[src/rtl/pwm_mod_pkg.sv]
// Shared types and sample-to-duty helpers for the multi-channel PWM modulator.
package pwm_mod_pkg;

    typedef enum logic [1:0] {
        IDLE  = 2'd0,
        PRIME = 2'd1,
        RUN   = 2'd2
    } state_e;

    // Counter width that stays at least one bit, so a prescaler of 1 remains legal.
    function automatic int cnt_width(input int n);
        return (n <= 2) ? 1 : $clog2(n);
    endfunction

    function automatic logic [31:0] to_offset(input logic [31:0] s, input int bits,
                                              input bit signed_in);
        return signed_in ? (s ^ (32'd1 << (bits - 1))) : s;
    endfunction

    function automatic logic [31:0] sat_duty(input logic [31:0] value, input logic [31:0] max);
        return (value > max) ? max : value;
    endfunction

endpackage

[src/rtl/pwm_modulator_nch_channel.sv]
// One PWM channel: duty register with underrun policy, step compare and output register.
module pwm_channel
    import pwm_mod_pkg::*;
#(
    parameter int SAMPLE_BITS      = 8,
    parameter int STEP_W           = 8,
    parameter int STEPS_PER_SAMPLE = 255,
    parameter int SIGNED_IN        = 0,
    parameter int UNDERRUN_MODE    = 0
) (
    input  logic                   clk,
    input  logic                   rst,
    input  logic                   load_i,
    input  logic                   underrun_i,
    input  logic                   run_i,
    input  logic [SAMPLE_BITS-1:0] sample_i,
    input  logic [STEP_W-1:0]      step_i,
    output logic                   pwm_o
);

    localparam logic [31:0] MIDSCALE = 32'd1 << (SAMPLE_BITS - 1);
    localparam logic [SAMPLE_BITS-1:0] MID_DUTY =
        SAMPLE_BITS'(sat_duty(MIDSCALE, 32'(STEPS_PER_SAMPLE)));

    logic [SAMPLE_BITS-1:0] duty_q, duty_d, sample_duty;
    logic                   pwm_q;

    always_comb begin
        // NOTE: every always_comb target gets a default first, otherwise a latch is inferred.
        duty_d      = duty_q;
        sample_duty = SAMPLE_BITS'(sat_duty(to_offset(32'(sample_i), SAMPLE_BITS, SIGNED_IN != 0),
                                            32'(STEPS_PER_SAMPLE)));
        if (load_i) begin
            duty_d = sample_duty;
        end else if (underrun_i && (UNDERRUN_MODE != 0)) begin
            duty_d = MID_DUTY;
        end
    end

    always_ff @(posedge clk) begin
        // NOTE: state uses non-blocking assignments so every register samples pre-edge values.
        if (rst) begin
            duty_q <= '0;
            pwm_q  <= 1'b0;
        end else begin
            duty_q <= duty_d;
            pwm_q  <= run_i && (32'(step_i) < 32'(duty_q));
        end
    end

    assign pwm_o = pwm_q;

endmodule

[src/rtl/pwm_modulator_nch.sv]
// Multi-channel PWM modulator: FSM, prescaler/step counters and FWFT FIFO handshake.
module pwm_modulator_nch
    import pwm_mod_pkg::*;
#(
    parameter int NUM_CH           = 2,
    parameter int SAMPLE_BITS      = 8,
    parameter int CLKS_PER_STEP    = 10,
    parameter int STEPS_PER_SAMPLE = 255,
    parameter int SIGNED_IN        = 0,
    parameter int UNDERRUN_MODE    = 0
) (
    input  logic                          clk,
    input  logic                          rst,
    input  logic                          enable,
    input  logic [NUM_CH*SAMPLE_BITS-1:0] sample,
    input  logic                          empty,
    output logic                          read,
    output logic [NUM_CH-1:0]             pwm,
    output logic                          symb_clk,
    output logic                          underrun
);

    localparam int STEP_W = cnt_width(STEPS_PER_SAMPLE);
    localparam int PRE_W  = cnt_width(CLKS_PER_STEP);
    localparam logic [PRE_W-1:0]  PRE_LAST  = PRE_W'(CLKS_PER_STEP - 1);
    localparam logic [STEP_W-1:0] STEP_LAST = STEP_W'(STEPS_PER_SAMPLE - 1);

    state_e            state_q;
    logic [PRE_W-1:0]  pre_q;
    logic [STEP_W-1:0] step_q;
    logic              symb_q;

    logic step_tick, period_end, prime_take, run_take, run_under, load;

    assign step_tick  = (pre_q == PRE_LAST);
    assign period_end = step_tick && (step_q == STEP_LAST);
    assign prime_take = (state_q == PRIME) && enable && !empty;
    assign run_take   = (state_q == RUN) && enable && period_end && !empty;
    assign run_under  = (state_q == RUN) && enable && period_end && empty;
    assign load       = prime_take || run_take;

    // The pop must coincide with the FWFT head word, so read is decoded from the current state.
    assign read     = !rst && load;
    assign underrun = !rst && run_under;
    assign symb_clk = symb_q;

    always_ff @(posedge clk) begin
        if (rst) begin
            state_q <= IDLE;
            pre_q   <= '0;
            step_q  <= '0;
            symb_q  <= 1'b0;
        end else begin
            symb_q <= (state_q == RUN) && (pre_q == '0) && (step_q == '0);
            case (state_q)
                IDLE: begin
                    pre_q  <= '0;
                    step_q <= '0;
                    if (enable) state_q <= PRIME;
                end
                PRIME: begin
                    pre_q  <= '0;
                    step_q <= '0;
                    if (!enable)     state_q <= IDLE;
                    else if (!empty) state_q <= RUN;
                end
                RUN: begin
                    if (!enable) begin
                        state_q <= IDLE;
                        pre_q   <= '0;
                        step_q  <= '0;
                    end else begin
                        pre_q <= step_tick ? '0 : pre_q + PRE_W'(1);
                        if (step_tick) step_q <= period_end ? '0 : step_q + STEP_W'(1);
                    end
                end
                default: state_q <= IDLE;
            endcase
        end
    end

    for (genvar k = 0; k < NUM_CH; k++) begin : g_ch
        pwm_channel #(
            .SAMPLE_BITS      (SAMPLE_BITS),
            .STEP_W           (STEP_W),
            .STEPS_PER_SAMPLE (STEPS_PER_SAMPLE),
            .SIGNED_IN        (SIGNED_IN),
            .UNDERRUN_MODE    (UNDERRUN_MODE)
        ) u_ch (
            .clk        (clk),
            .rst        (rst),
            .load_i     (load),
            .underrun_i (run_under),
            .run_i      (state_q == RUN),
            .sample_i   (sample[k*SAMPLE_BITS +: SAMPLE_BITS]),
            .step_i     (step_q),
            .pwm_o      (pwm[k])
        );
    end

endmodule

[config.mk]
export PLATFORM = ihp-sg13g2
export DESIGN_NAME = pwm_modulator_nch
export DESIGN_NICKNAME = d
export VERILOG_FILES = /design/src/rtl/pwm_mod_pkg.sv /design/src/rtl/pwm_modulator_nch_channel.sv /design/src/rtl/pwm_modulator_nch.sv
export SDC_FILE = /design/constraint.sdc
export NUM_CORES = 1
export LEC_CHECK = 0
export ABC_AREA = 1
export BUFFER_PORTS_ARGS = -buffer_cell sg13g2_buf_4
export CORE_UTILIZATION = 40
export DETAILED_ROUTE_END_ITERATION = 8
export PLACE_DENSITY = 0.58
export SYNTH_ARGS = -nofsm -noshare
export SYNTH_HDL_FRONTEND = slang
export SYNTH_SLANG_ARGS = --single-unit
[constraint.sdc]
create_clock -name clk -period 2.3 [get_ports clk]
set_input_delay 0.115 -clock clk [delete_from_list [all_inputs] [get_ports clk]]
set_output_delay 0.115 -clock clk [all_outputs]
set_load 0.02 [all_outputs]
[ihp-sg13g2_excerpts/config.mk]
# From ihp-sg13g2/config.mk (excerpt)
# A value set with ?= is a default, which the design's own settings replace.
export DONT_USE_CELLS += \
sg13g2_lgcp_1 \
sg13g2_sighold \
sg13g2_slgcp_1 \
sg13g2_dfrbp_2
export IO_PLACER_V ?= Metal2
export IO_PLACER_H ?= Metal3
export MIN_ROUTING_LAYER    ?= Metal2
export MAX_ROUTING_LAYER    ?= Metal5
[ihp-sg13g2_excerpts/tech.lef]
# From ihp-sg13g2/lef/sg13g2_tech.lef (excerpt)
LAYER Metal2
  TYPE ROUTING ;
  DIRECTION VERTICAL ;
  PITCH 0.48 ;
  WIDTH 0.20 ;
END Metal2
LAYER Metal3
  TYPE ROUTING ;
  DIRECTION HORIZONTAL ;
  PITCH 0.42 ;
  WIDTH 0.20 ;
END Metal3
LAYER Metal4
  TYPE ROUTING ;
  DIRECTION VERTICAL ;
  PITCH 0.48 ;
  WIDTH 0.20 ;
END Metal4
LAYER Metal5
  TYPE ROUTING ;
  DIRECTION HORIZONTAL ;
  PITCH 0.42 ;
  WIDTH 0.20 ;
END Metal5
# From ihp-sg13g2/lef/sg13g2_stdcell.lef (excerpt)
SITE CoreSite
  CLASS CORE ;
  SIZE 0.48 BY 3.78 ;
END CoreSite
[ihp-sg13g2_excerpts/setRC.tcl]
# From ihp-sg13g2/setRC.tcl (excerpt)
# kohm/um and pF/um, for estimates until the routed wires are extracted.
set_layer_rc -layer Metal2 -resistance 2.53519E-03 -capacitance 1.69121E-04
set_layer_rc -layer Metal3 -resistance 1.54329E-03 -capacitance 1.82832E-04
set_layer_rc -layer Metal4 -resistance 6.31424E-04 -capacitance 1.66454E-04
set_layer_rc -layer Metal5 -resistance 6.84051E-04 -capacitance 8.57431E-05
set_wire_rc -signal -resistance 2.07259E-03 -capacitance 1.73072E-04
set_wire_rc -clock -resistance 2.48603E-03 -capacitance 1.44812E-04
[ihp-sg13g2_excerpts/cells.lib]
/* An excerpt, not the whole library; the values are those that the flow read. It holds, for a
   selection of cell families, the type with the most instances after synthesis (run 1). It also
   covers part of the worst setup path after layout (run 1). Some of that path's arcs have their
   delay table, with only the index points near the path's slews and loads. Everything else is left
   out. */
/* ihp-sg13g2/lib/sg13g2_stdcell_typ_1p20V_25C.lib */
library (sg13g2_stdcell_typ_1p20V_25C) {
  delay_model : table_lookup;
  capacitive_load_unit (1,pf);
  leakage_power_unit : "1pW";
  time_unit : "1ns";
  voltage_unit : "1V";
  nom_temperature : 25;
  nom_voltage : 1.2;
  operating_conditions (sg13g2_stdcell_typ_1p20V_25C) {
    process : 1;
    temperature : 25;
    voltage : 1.2;
  }
  lu_table_template (TIMING_DELAY_7x7ds1) {
    variable_1 : input_net_transition;
    variable_2 : total_output_net_capacitance;
  }
  cell (sg13g2_a21oi_1) {
    area : 9.072;
    cell_leakage_power : 114.477;
    pin (Y) {
      direction : "output";
      function : "!((A1*A2)+B1)";
      max_capacitance : 0.3;
    }
    pin (A1) {
      direction : "input";
      capacitance : 0.00301392;
    }
    pin (A2) {
      direction : "input";
      capacitance : 0.00304949;
    }
    pin (B1) {
      direction : "input";
      capacitance : 0.00287829;
    }
  }
  cell (sg13g2_buf_4) {
    area : 14.5152;
    pin (X) {
      direction : "output";
      function : "A";
      max_capacitance : 1.2;
      timing () {
        related_pin : "A";
        timing_sense : positive_unate;
        timing_type : combinational;
        cell_rise (TIMING_DELAY_7x7ds1) {
          index_1 ("0.0186, 0.0966, 0.174");
          index_2 ("0.001, 0.0936");
          values ( \
            "0.0708627, 0.146472", \
            "0.112562, 0.189354", \
            "0.142069, 0.221334" \
          );
        }
      }
    }
    pin (A) {
      direction : "input";
      capacitance : 0.00370215;
    }
  }
  cell (sg13g2_dfrbpq_1) {
    area : 48.9888;
    cell_leakage_power : 510.516;
    pin (Q) {
      direction : "output";
      function : "IQ";
      max_capacitance : 0.3;
      timing () {
        related_pin : "CLK";
        timing_sense : non_unate;
        timing_type : rising_edge;
        cell_rise (TIMING_DELAY_7x7ds1) {
          index_1 ("0.0186, 0.0966, 0.174");
          index_2 ("0.0234, 0.039");
          values ( \
            "0.221556, 0.264872", \
            "0.259702, 0.303134", \
            "0.28525, 0.328671" \
          );
        }
      }
    }
    pin (CLK) {
      direction : "input";
      capacitance : 0.00276968;
    }
    pin (D) {
      direction : "input";
      capacitance : 0.00141962;
    }
    pin (RESET_B) {
      direction : "input";
      capacitance : 0.00508666;
    }
    ff (IQ,IQN) {
      clear : "RESET_B'";
      clocked_on : "CLK";
      next_state : "D";
    }
  }
  cell (sg13g2_inv_1) {
    area : 5.4432;
    cell_leakage_power : 63.0032;
    pin (Y) {
      direction : "output";
      function : "!(A)";
      max_capacitance : 0.3;
    }
    pin (A) {
      direction : "input";
      capacitance : 0.00286745;
    }
  }
  cell (sg13g2_nand2_1) {
    area : 7.2576;
    cell_leakage_power : 81.2456;
    pin (Y) {
      direction : "output";
      function : "!(A*B)";
      max_capacitance : 0.3;
      timing () {
        related_pin : "A";
        timing_sense : negative_unate;
        timing_type : combinational;
        cell_fall (TIMING_DELAY_7x7ds1) {
          index_1 ("0.0966, 0.174");
          index_2 ("0.001, 0.0234");
          values ( \
            "0.0529312, 0.165599", \
            "0.0657727, 0.201198" \
          );
        }
      }
    }
    pin (A) {
      direction : "input";
      capacitance : 0.00288593;
    }
    pin (B) {
      direction : "input";
      capacitance : 0.00297812;
    }
  }
  cell (sg13g2_nand2_2) {
    area : 10.8864;
    pin (Y) {
      direction : "output";
      function : "!(A*B)";
      max_capacitance : 0.6;
      timing () {
        related_pin : "A";
        timing_sense : negative_unate;
        timing_type : combinational;
        cell_fall (TIMING_DELAY_7x7ds1) {
          index_1 ("0.0186, 0.0966");
          index_2 ("0.001, 0.0468");
          values ( \
            "0.027759, 0.128487", \
            "0.0486642, 0.169885" \
          );
        }
      }
    }
    pin (A) {
      direction : "input";
      capacitance : 0.00559162;
    }
    pin (B) {
      direction : "input";
      capacitance : 0.00571313;
    }
  }
  cell (sg13g2_nor2_1) {
    area : 7.2576;
    cell_leakage_power : 82.9235;
    pin (Y) {
      direction : "output";
      function : "!(A+B)";
      max_capacitance : 0.3;
      timing () {
        related_pin : "B";
        timing_sense : negative_unate;
        timing_type : combinational;
        cell_rise (TIMING_DELAY_7x7ds1) {
          index_1 ("0.0186, 0.0966, 0.174, 0.3294");
          index_2 ("0.001, 0.0234, 0.039");
          values ( \
            "0.0354437, 0.167884, 0.257977", \
            "0.0583183, 0.203188, 0.293381", \
            "0.0706742, 0.236449, 0.327929", \
            "0.0875366, 0.294866, 0.395804" \
          );
        }
      }
    }
    pin (A) {
      direction : "input";
      capacitance : 0.00304068;
    }
    pin (B) {
      direction : "input";
      capacitance : 0.00291906;
    }
  }
  cell (sg13g2_nor2b_2) {
    area : 12.7008;
    pin (Y) {
      direction : "output";
      function : "!(A+!B_N)";
      max_capacitance : 0.6;
      timing () {
        related_pin : "B_N";
        timing_sense : positive_unate;
        timing_type : combinational;
        cell_rise (TIMING_DELAY_7x7ds1) {
          index_1 ("0.0186, 0.0966");
          index_2 ("0.001, 0.0468");
          values ( \
            "0.0785573, 0.213982", \
            "0.116584, 0.252127" \
          );
        }
      }
    }
    pin (A) {
      direction : "input";
      capacitance : 0.00567165;
    }
    pin (B_N) {
      direction : "input";
      capacitance : 0.00268047;
    }
  }
}
=== The excerpt's cells in the synthesized netlist (run 1) ===
{| class="wikitable"
|+ Instances and area
! library cell !! number !! area (um2)
|-
| inv_1 || 46 || 250.4
|-
| nand2_1 || 45 || 326.6
|-
| dfrbpq_1 || 33 || 1616.6
|-
| nor2_1 || 18 || 130.6
|-
| nand2_2 || 13 || 141.5
|-
| a21oi_1 || 13 || 117.9
|-
| nor2b_2 || 10 || 127.0
|-
| other types (18) || 87 || 843.4
|-
| total || 265 || 3554.1
|}

=== Cell delays on the worst setup path of the routed design (run 1) ===
Loads are pin plus wire capacitance. Wire resistance can move a delay away from a plain table lookup.

* Path kind: reg2out
* Clock arrival at the launching flip-flop: 0.2208 ns

{| class="wikitable"
|+ Arc by arc
! library cell !! arc !! edges !! input wire delay (ns) !! slew at the input (ns) !! output load (pF) !! arc delay (ns)
|-
| dfrbpq_1 || CLK to Q || rise to rise || 0.0000 || 0.0398 || 0.0242 || 0.2339
|-
| nand2_1 || A to Y || rise to fall || 0.0004 || 0.1042 || 0.0103 || 0.1018
|-
| nor2_2 || A to Y || fall to rise || 0.0001 || 0.0807 || 0.0128 || 0.0962
|-
| nor2b_2 || B_N to Y || rise to rise || 0.0002 || 0.0725 || 0.0099 || 0.1311
|-
| nand2_2 || A to Y || rise to fall || 0.0001 || 0.0622 || 0.0058 || 0.0512
|-
| nand2_2 || A to Y || fall to rise || 0.0000 || 0.0483 || 0.0277 || 0.0713
|-
| nand2_2 || A to Y || rise to fall || 0.0003 || 0.0707 || 0.0172 || 0.0822
|-
| buf_1 || A to X || fall to fall || 0.0001 || 0.0685 || 0.0496 || 0.1874
|-
| nor2_1 || B to Y || fall to rise || 0.0000 || 0.1579 || 0.0044 || 0.0926
|-
| buf_4 || A to X || rise to rise || 0.0000 || 0.0768 || 0.0235 || 0.1205
|}

* Arrival time: 1.3907 ns
* Required time: 2.1850 ns
* Slack: 0.7943 ns

==> impl_results.md, run 1 <==
* Largest net degree at the start of global routing at 9
* # setup viols final at 0
* Hold_buf cts at 0
* # diodes at 0
* Hold EP: step_q[0]
* Initial Utilization at 0.419
* Actual slew at the worst max-slew pin at between 0.2 and 0.3 ns
* Die area at 16700 sq um
* Routed len/inst at 17.9 um
* H-tree Lvls at 3
* # DRC at 0
* DR iter-0 viols at between 80 and 90
* Yosys cell types at 25
* Via/cell ratio at 5.04
* Yosys top cell area share at 0.455
* Cell area after synthesis at about 3600 sq um
* Pleak at 273 nW
* Reg2reg setup slack at 1.00 ns
* Yosys reg bits at 33
* Detailed Place HPWL at 4890 um
* Clock Skew at 0.00471 ns
* TritonRoute pass-1 iters at 4
* Max Clk Rate at 664 MHz
* Worst min path class: input port to flip-flop
* First-pass GRT wire length at 10300 um
* Fill cells at between 500 and 600
* Endpoints failing hold at 0
* Startpoint types: flip-flop
* Critical-path top delay cell: dfrbpq_1
* Port buffer count at 24
* Worst path arrival time at roughly 1.4 ns
* Average cell area after synthesis at between 10 and 15 sq um
* Post-CTS Setup Bufs at 0
* Worst path most repeated cell: nand2_2
* Final TNS setup at 0 ns
* Footprint of the multi-input gates at between 1500 and 2000 sq um
* Area growth syn-to-layout at 21.0%
* Worst r2r src: pre_q[0]
* Worst slack, placed at slightly below 1 ns
* CP Data Required Time at between 2 and 2.5 ns
* Slew margin rel. at 0.888
* Crit path max fanout at 8
* Tcrit/Tclk final at 0.655
* Reg-to-reg critical path endpoint: g_ch[0].u_ch.duty_q[7]
* Clk Latency, worst-skew pair at between 0.2 and 0.25 ns
* Post-CTS sizing at 0
* RSZ-0062 raised after global routing: false
* Register area at 1620 sq um
* Die Span Y at approximately 130 um
* # IOs at 25
* Worst r2r path cells at 10
* Initial antenna violation count at 0
* Min-delay src: rst
* Clk slew on worst S/H paths at 0.04 ns
* Root Driver: buf_4
* Dpl cell area at 4130 sq um
* Routed wire length at between 6000 and 7000 um
* Fin util at 0.506
* Tapcells inserted at 0
* MaxCap Viol Count at 0
* Seq/Total Area, Yosys at 0.455
* Post-route minimum period at ~1.5 ns
* NumNets Final at between 300 and 400
* Syn Inst Count at ~270
* Synth area leaders: dfrbpq_1, nand2_1, inv_1, nand3_1, nand2_2
* Leading area contributor after synthesis: dfrbpq_1
* Critical path type: flip-flop to output pin
* WHS Path Cells at 2
* Crit-path cells: nand2_1 > nor2_2 > nor2b_2 > nand2_2 > nand2_2 > nand2_2 > buf_1 > nor2_1 > buf_4
* Total GRT Usage at 0.0566
* Total gr overflow at 0
* RePlAce Congestion at ~0.47
* Die W at 129 um
* Post-DRT Antenna Nets at 0
* Final Max Tran Viols at 0
* Critical Path End Type: output pin
* Clock sink count at 33
* Crit-path max cell delay at roughly 0.23 ns
* Via count at between 1500 and 2000
* Yosys warns at 1
* Final instance area at approximately 4300 sq um
* Metal3 routed WL at around 2700 um
* Max Buffers Root-to-Sink at 2
* Std-Cell Rows at 24
* WL Metal2 at 3220 um
* PnR worst setup slack at a little under 0.8 ns
* Status: finished clean
* Share of cells above drive strength 1 at 0.180
* CTS Buf Count at 9
* VDD IR max at around 1900 uV
* Pwr dens at 273 nW/um^2
* Pins over their fanout limit at 0
* Vias in the first global route at ~1800
* DR WL Metal4 at about 120 um
* CTS tree: built
* Core area at 8490 sq um
-- layout by cell type, fill, tap and decap left out --
cell,Yosys,routed
inv_1,46,53
nand2_1,45,45
nand4_1,1,1
buf_4,0,33
xnor2_1,2,2
o21ai_1,9,9
and3_1,1,1
nor4_1,4,4
nand2_2,13,13
nor3_1,10,10
nand2b_1,7,7
tiehi,1,33
nor2b_1,7,7
xor2_1,1,1
inv_2,1,1
a22oi_1,9,9
inv_4,1,1
nor2_1,18,18
nand3_1,23,23
buf_1,5,9
nor2_2,3,3
nor2b_2,10,10
a21oi_1,13,13
dfrbpq_1,33,33
-- flip-flops by register name (all words and copies together) (netlist names) --
name	flops
g_ch.u_ch.pwm_o	2
pre_q	4
g_ch.u_ch.duty_q	16
symb_clk	1
step_q	8
state_q	2
-- per-stage QoR --
| step | hold WS (ns) | total power, mW | instances |
|---|---|---|---|
| after detailed placement | 0.281 | 0.886 | 323 |
| final | 0.0479 | 1.17 | 339 |
| after floorplan | 0.168 | 0.854 | 297 |
| after CTS | 0.0395 | 1.18 | 339 |
| after global routing | 0.0265 | 1.22 | 339 |
| after global placement | 0.281 | 0.887 | 323 |
-- routing by layer --
layer   global-route usage  up-vias  share of wire
Metal4             0.00172        0          0.019
Metal2               0.136      719           0.53
Metal5                   0        -              0
Metal3              0.0941       18           0.45
Metal1                   -      972              -
-- final cells by class --
type	count	area share
clock buffers	9	0.0304
tie cells	33	0.0557
flip-flops and latches	33	0.376
inverters	48	0.0624
clock inverters	7	0.00886
repair buffers	33	0.0962
multi-input cells	176	0.370
-- cells in the mapped netlist --
master,n
o21ai_1,9
inv_2,1
nand3_1,23
a21oi_1,13
tiehi,1
buf_1,5
nor2b_1,7
buf_2,1
dfrbpq_1,33
nand4_1,1
nor2_1,18
a22oi_1,9
nor4_1,4
and3_1,1
inv_4,1
nor2b_2,10
nand2b_1,7
inv_1,46
buf_8,1
nor3_1,10
xnor2_1,2
nand2_1,45
xor2_1,1
nor2_2,3
nand2_2,13
-- worst max-delay path: cells and delay by family, from the launching register on --
kind / cells / cell delay [ns]
DFF: 1 / 0.23
and+or+nand+nor: 7 / 0.62
buffers and inverters: 2 / 0.31
-- worst max path at each step --
stage	start	end
after floorplan	step_q[2]	read
after global placement	step_q[6]	g_ch[0].u_ch.duty_q[7]
after detailed placement	step_q[6]	g_ch[0].u_ch.duty_q[7]
after CTS	step_q[6]	read
after global routing	state_q[1]	read
final	pre_q[0]	read
-- power by group --
part,switching [mW],total (mW),internal [mW]
clock,0.143,0.296,0.152
sequential,0.00468,0.794,0.790
combinational,0.0420,0.0828,0.0408
-- kinds of logic (layout without fill, tap and decap cells) --
logic type,after synthesis,count (layout),synth area share
buffers and inverters,55,97,0.0950
xor gates and xnor gates,3,3,0.0123
and+or+nand+nor,142,142,0.352
AOI/OAI and AO/OA,31,31,0.0836
other,1,33,0.00204
DFF,33,33,0.455
No activity file was read; power rests on OpenSTA's default activity.
==> run 2, diff against run 1 <==
--- a/config.mk
+++ b/config.mk
@@ -5,7 +5,7 @@
 export SDC_FILE = /design/constraint.sdc
 export NUM_CORES = 1
 export LEC_CHECK = 0
-export ABC_AREA = 1
+export ABC_AREA = 0
 export BUFFER_PORTS_ARGS = -buffer_cell sg13g2_buf_4
 export CORE_UTILIZATION = 40
 export DETAILED_ROUTE_END_ITERATION = 8
==> constraint.sdc (replaced) <==
create_clock -name clk -period 1.51 [get_ports clk]
set_input_delay 0.0755 -clock clk [delete_from_list [all_inputs] [get_ports clk]]
set_output_delay 0.0755 -clock clk [all_outputs]
set_load 0.02 [all_outputs]
==> run 2 against run 1 <==
  * Register-to-register slack lost 0.87 ns
  * Critical path type unchanged
  * Critical endpoint unchanged
  * Combinational power up 19%
  * Clock power grew 54%
==> impl_results.md, run 2 <==
* Die Span Y at approximately 130 um
* Detailed Place HPWL at a little under 5000 um
* MaxCap Viol Count at 0
* TritonRoute pass-1 iters at 4
* Largest net degree at the start of global routing at 9
* Register area at 1620 sq um
* Routed len/inst at 20.0 um
* Final TNS setup at 0 ns
* CP Data Required Time at about 1.4 ns
* Yosys top cell area share at 0.457
* Clk Latency, worst-skew pair at between 0.2 and 0.25 ns
* Pwr dens at 400 nW/um^2
* Critical Path End Type: output pin
* Port buffer count at 24
* CTS Buf Count at 9
* Post-route minimum period at 1.39 ns
* # IOs at 25
* H-tree Lvls at 3
* NumNets Final at 328
* Most frequent cells in the layout: nand2_1, buf_4, dfrbpq_1, tiehi, inv_1
* # setup viols final at 0
* Share of cells above drive strength 1 at 0.195
* Yosys cell types at 32
* VDD IR max at between 3000 and 4000 uV
* Via count at roughly 1700
* Tcrit/Tclk final at 0.920
* Seq/Total Area, Yosys at 0.457
* Area growth syn-to-layout at 23.9%
* Total gr overflow at 0
* Slew margin rel. at 0.909
* Pins over their fanout limit at 0
* Leading area contributor after synthesis: dfrbpq_1
* Status: finished clean
* Total GRT Usage at 0.0572
* Yosys reg bits at 33
* Max reg flops at 16
* Post-DRT Antenna Nets at 0
* Average cell area after synthesis at about 16 sq um
* WL Metal2 at roughly 3400 um
* Clock sink count at 33
* DR WL Metal4 at around 70 um
* Count leader, synth: nand2_1
* Syn Inst Count at ~230
* Largest Register: g_ch.u_ch.duty_q
* CTS tree: built
* RSZ-0062 raised after global routing: false
* Crit-path cells: and4_2 > and4_1 > a22oi_1 > nor2_1 > buf_4
* First-pass GRT wire length at about 10000 um
* Die W at roughly 130 um
* Metal3 routed WL at ~2800 um
* Crit-path max cell delay at roughly 0.25 ns
* Actual slew at the worst max-slew pin at 0.228 ns
* Core area at approximately 8500 sq um
* Std-Cell Rows at 24
* # DRC at 0
* Yosys warns at 1
* Final Max Tran Viols at 0
* Fill cells at ~510
* Critical path type: flip-flop to output pin
* Via/cell ratio at around 5.4
* Initial antenna violation count at 0
* RePlAce Congestion at 0.471
* Dpl cell area at approximately 4100 sq um
* Most frequent cells after synthesis: nand2_1, dfrbpq_1, a21oi_1
* Footprint of the multi-input gates at 1660 sq um
* Synth area leaders: dfrbpq_1, nand2_1, a21oi_2, a21oi_1, nand2b_1
* Biggest regs: g_ch.u_ch.duty_q x16, step_q x8, pre_q x4
* Die area at between 15000 and 20000 sq um
* Tapcells inserted at 0
* Root Driver: buf_4
* Cell area after synthesis at around 3500 sq um
* Max Buffers Root-to-Sink at 2
* Initial Utilization at 0.416
* Worst path arrival time at 1.31 ns
* Endpoints failing hold at 0
* Buf/Inv on CP at 1
* # diodes at 0
* Startpoint types: flip-flop
* DR iter-0 viols at 83
* Commonest non-fill, non-tap cell in the layout: nand2_1
* Vias in the first global route at 1723
* Post-CTS sizing at 0
* Pleak at approximately 270 nW
* Crit path max fanout at 6
* Crit-path leading delay family: simple AND/OR/NAND/NOR gates
* Max Clk Rate at slightly above 700 MHz
* Clock Skew at 0.00499 ns
* Routed wire length at 6280 um
* Final instance area at approximately 4400 sq um
* Critical-path top delay cell: dfrbpq_1
* Worst min path class: input port to flip-flop
* Clk slew on worst S/H paths at ~0.040 ns
* Synth Flop Type: dfrbpq_1
[run 2: report_power, final]
part	switching, mW	internal [mW]	total, mW
clock	0.222	0.232	0.455
sequential	0.00491	1.19	1.20
combinational	0.0459	0.0522	0.0982
[run 2: final timing paths]
check,cells past startpoint,to,slack [ns],from
max,5,read,0.12,step_q[4]
min,3,g_ch[1].u_ch.duty_q[0],0.02,sample[8]
max reg2reg,7,g_ch[1].u_ch.duty_q[7],0.13,step_q[4]
min reg2reg,2,g_ch[1].u_ch.duty_q[0],0.31,g_ch[1].u_ch.duty_q[0]
[run 2: worst reg2reg max path: stages, from the launching register on]
cell and delay [ns]:
dfrbpq_1 0.25, and4_2 0.24, and4_1 0.23, a22oi_1 0.16, buf_1 0.15, buf_1 0.11, nand2_1 0.06, a21oi_2 0.05
[run 2: layout make-up]
type                    instances  share of cell area
multi-input cells             169               0.378
flip-flops and latches         33               0.369
repair buffers                 50               0.145
tie cells                      33              0.0547
clock buffers                   9              0.0298
inverters                      12              0.0149
clock inverters                 7             0.00870
[run 2: metal layers]
layer	vias up	track usage	share of wire
Metal5	-	0	0.0014
Metal4	2	0	0.011
Metal3	17	0.0917	0.44
Metal2	725	0.143	0.54
Metal1	933	-	-
[run 2: cells by family (layout without fill, tap and decap cells)]
logic type,count (synthesis),count (layout),share of synthesized area
and+or+nand+nor,114,114,0.292
AOI/OAI and AO/OA,48,48,0.148
buffers and inverters,24,78,0.0724
DFF,33,33,0.457
xor gates and xnor gates,7,7,0.0287
other,1,33,0.00205
[run 2: what timing repair did]
action,CTS,global route
hold buffers,1,6
hold endpoints to repair,1,6
setup endpoints to repair,1,0
setup buffers,2,0
[run 2: metrics by stage]
stage / setup slack (ns) / utilization / total power [mW] / std cells / hold slack [ns]
finish: 0.121 / 0.516 / 1.75 / 313 / 0.0179
global route: 0.0255 / 0.516 / 1.81 / 313 / 0.000548
CTS: 0.0902 / 0.504 / 1.76 / 307 / 0.00448
detailed placement: 0.164 / 0.481 / 1.30 / 288 / 0.241
global placement: 0.189 / 0.481 / 1.30 / 288 / 0.245
floorplan: 0.388 / - / 1.26 / 259 / 0.178
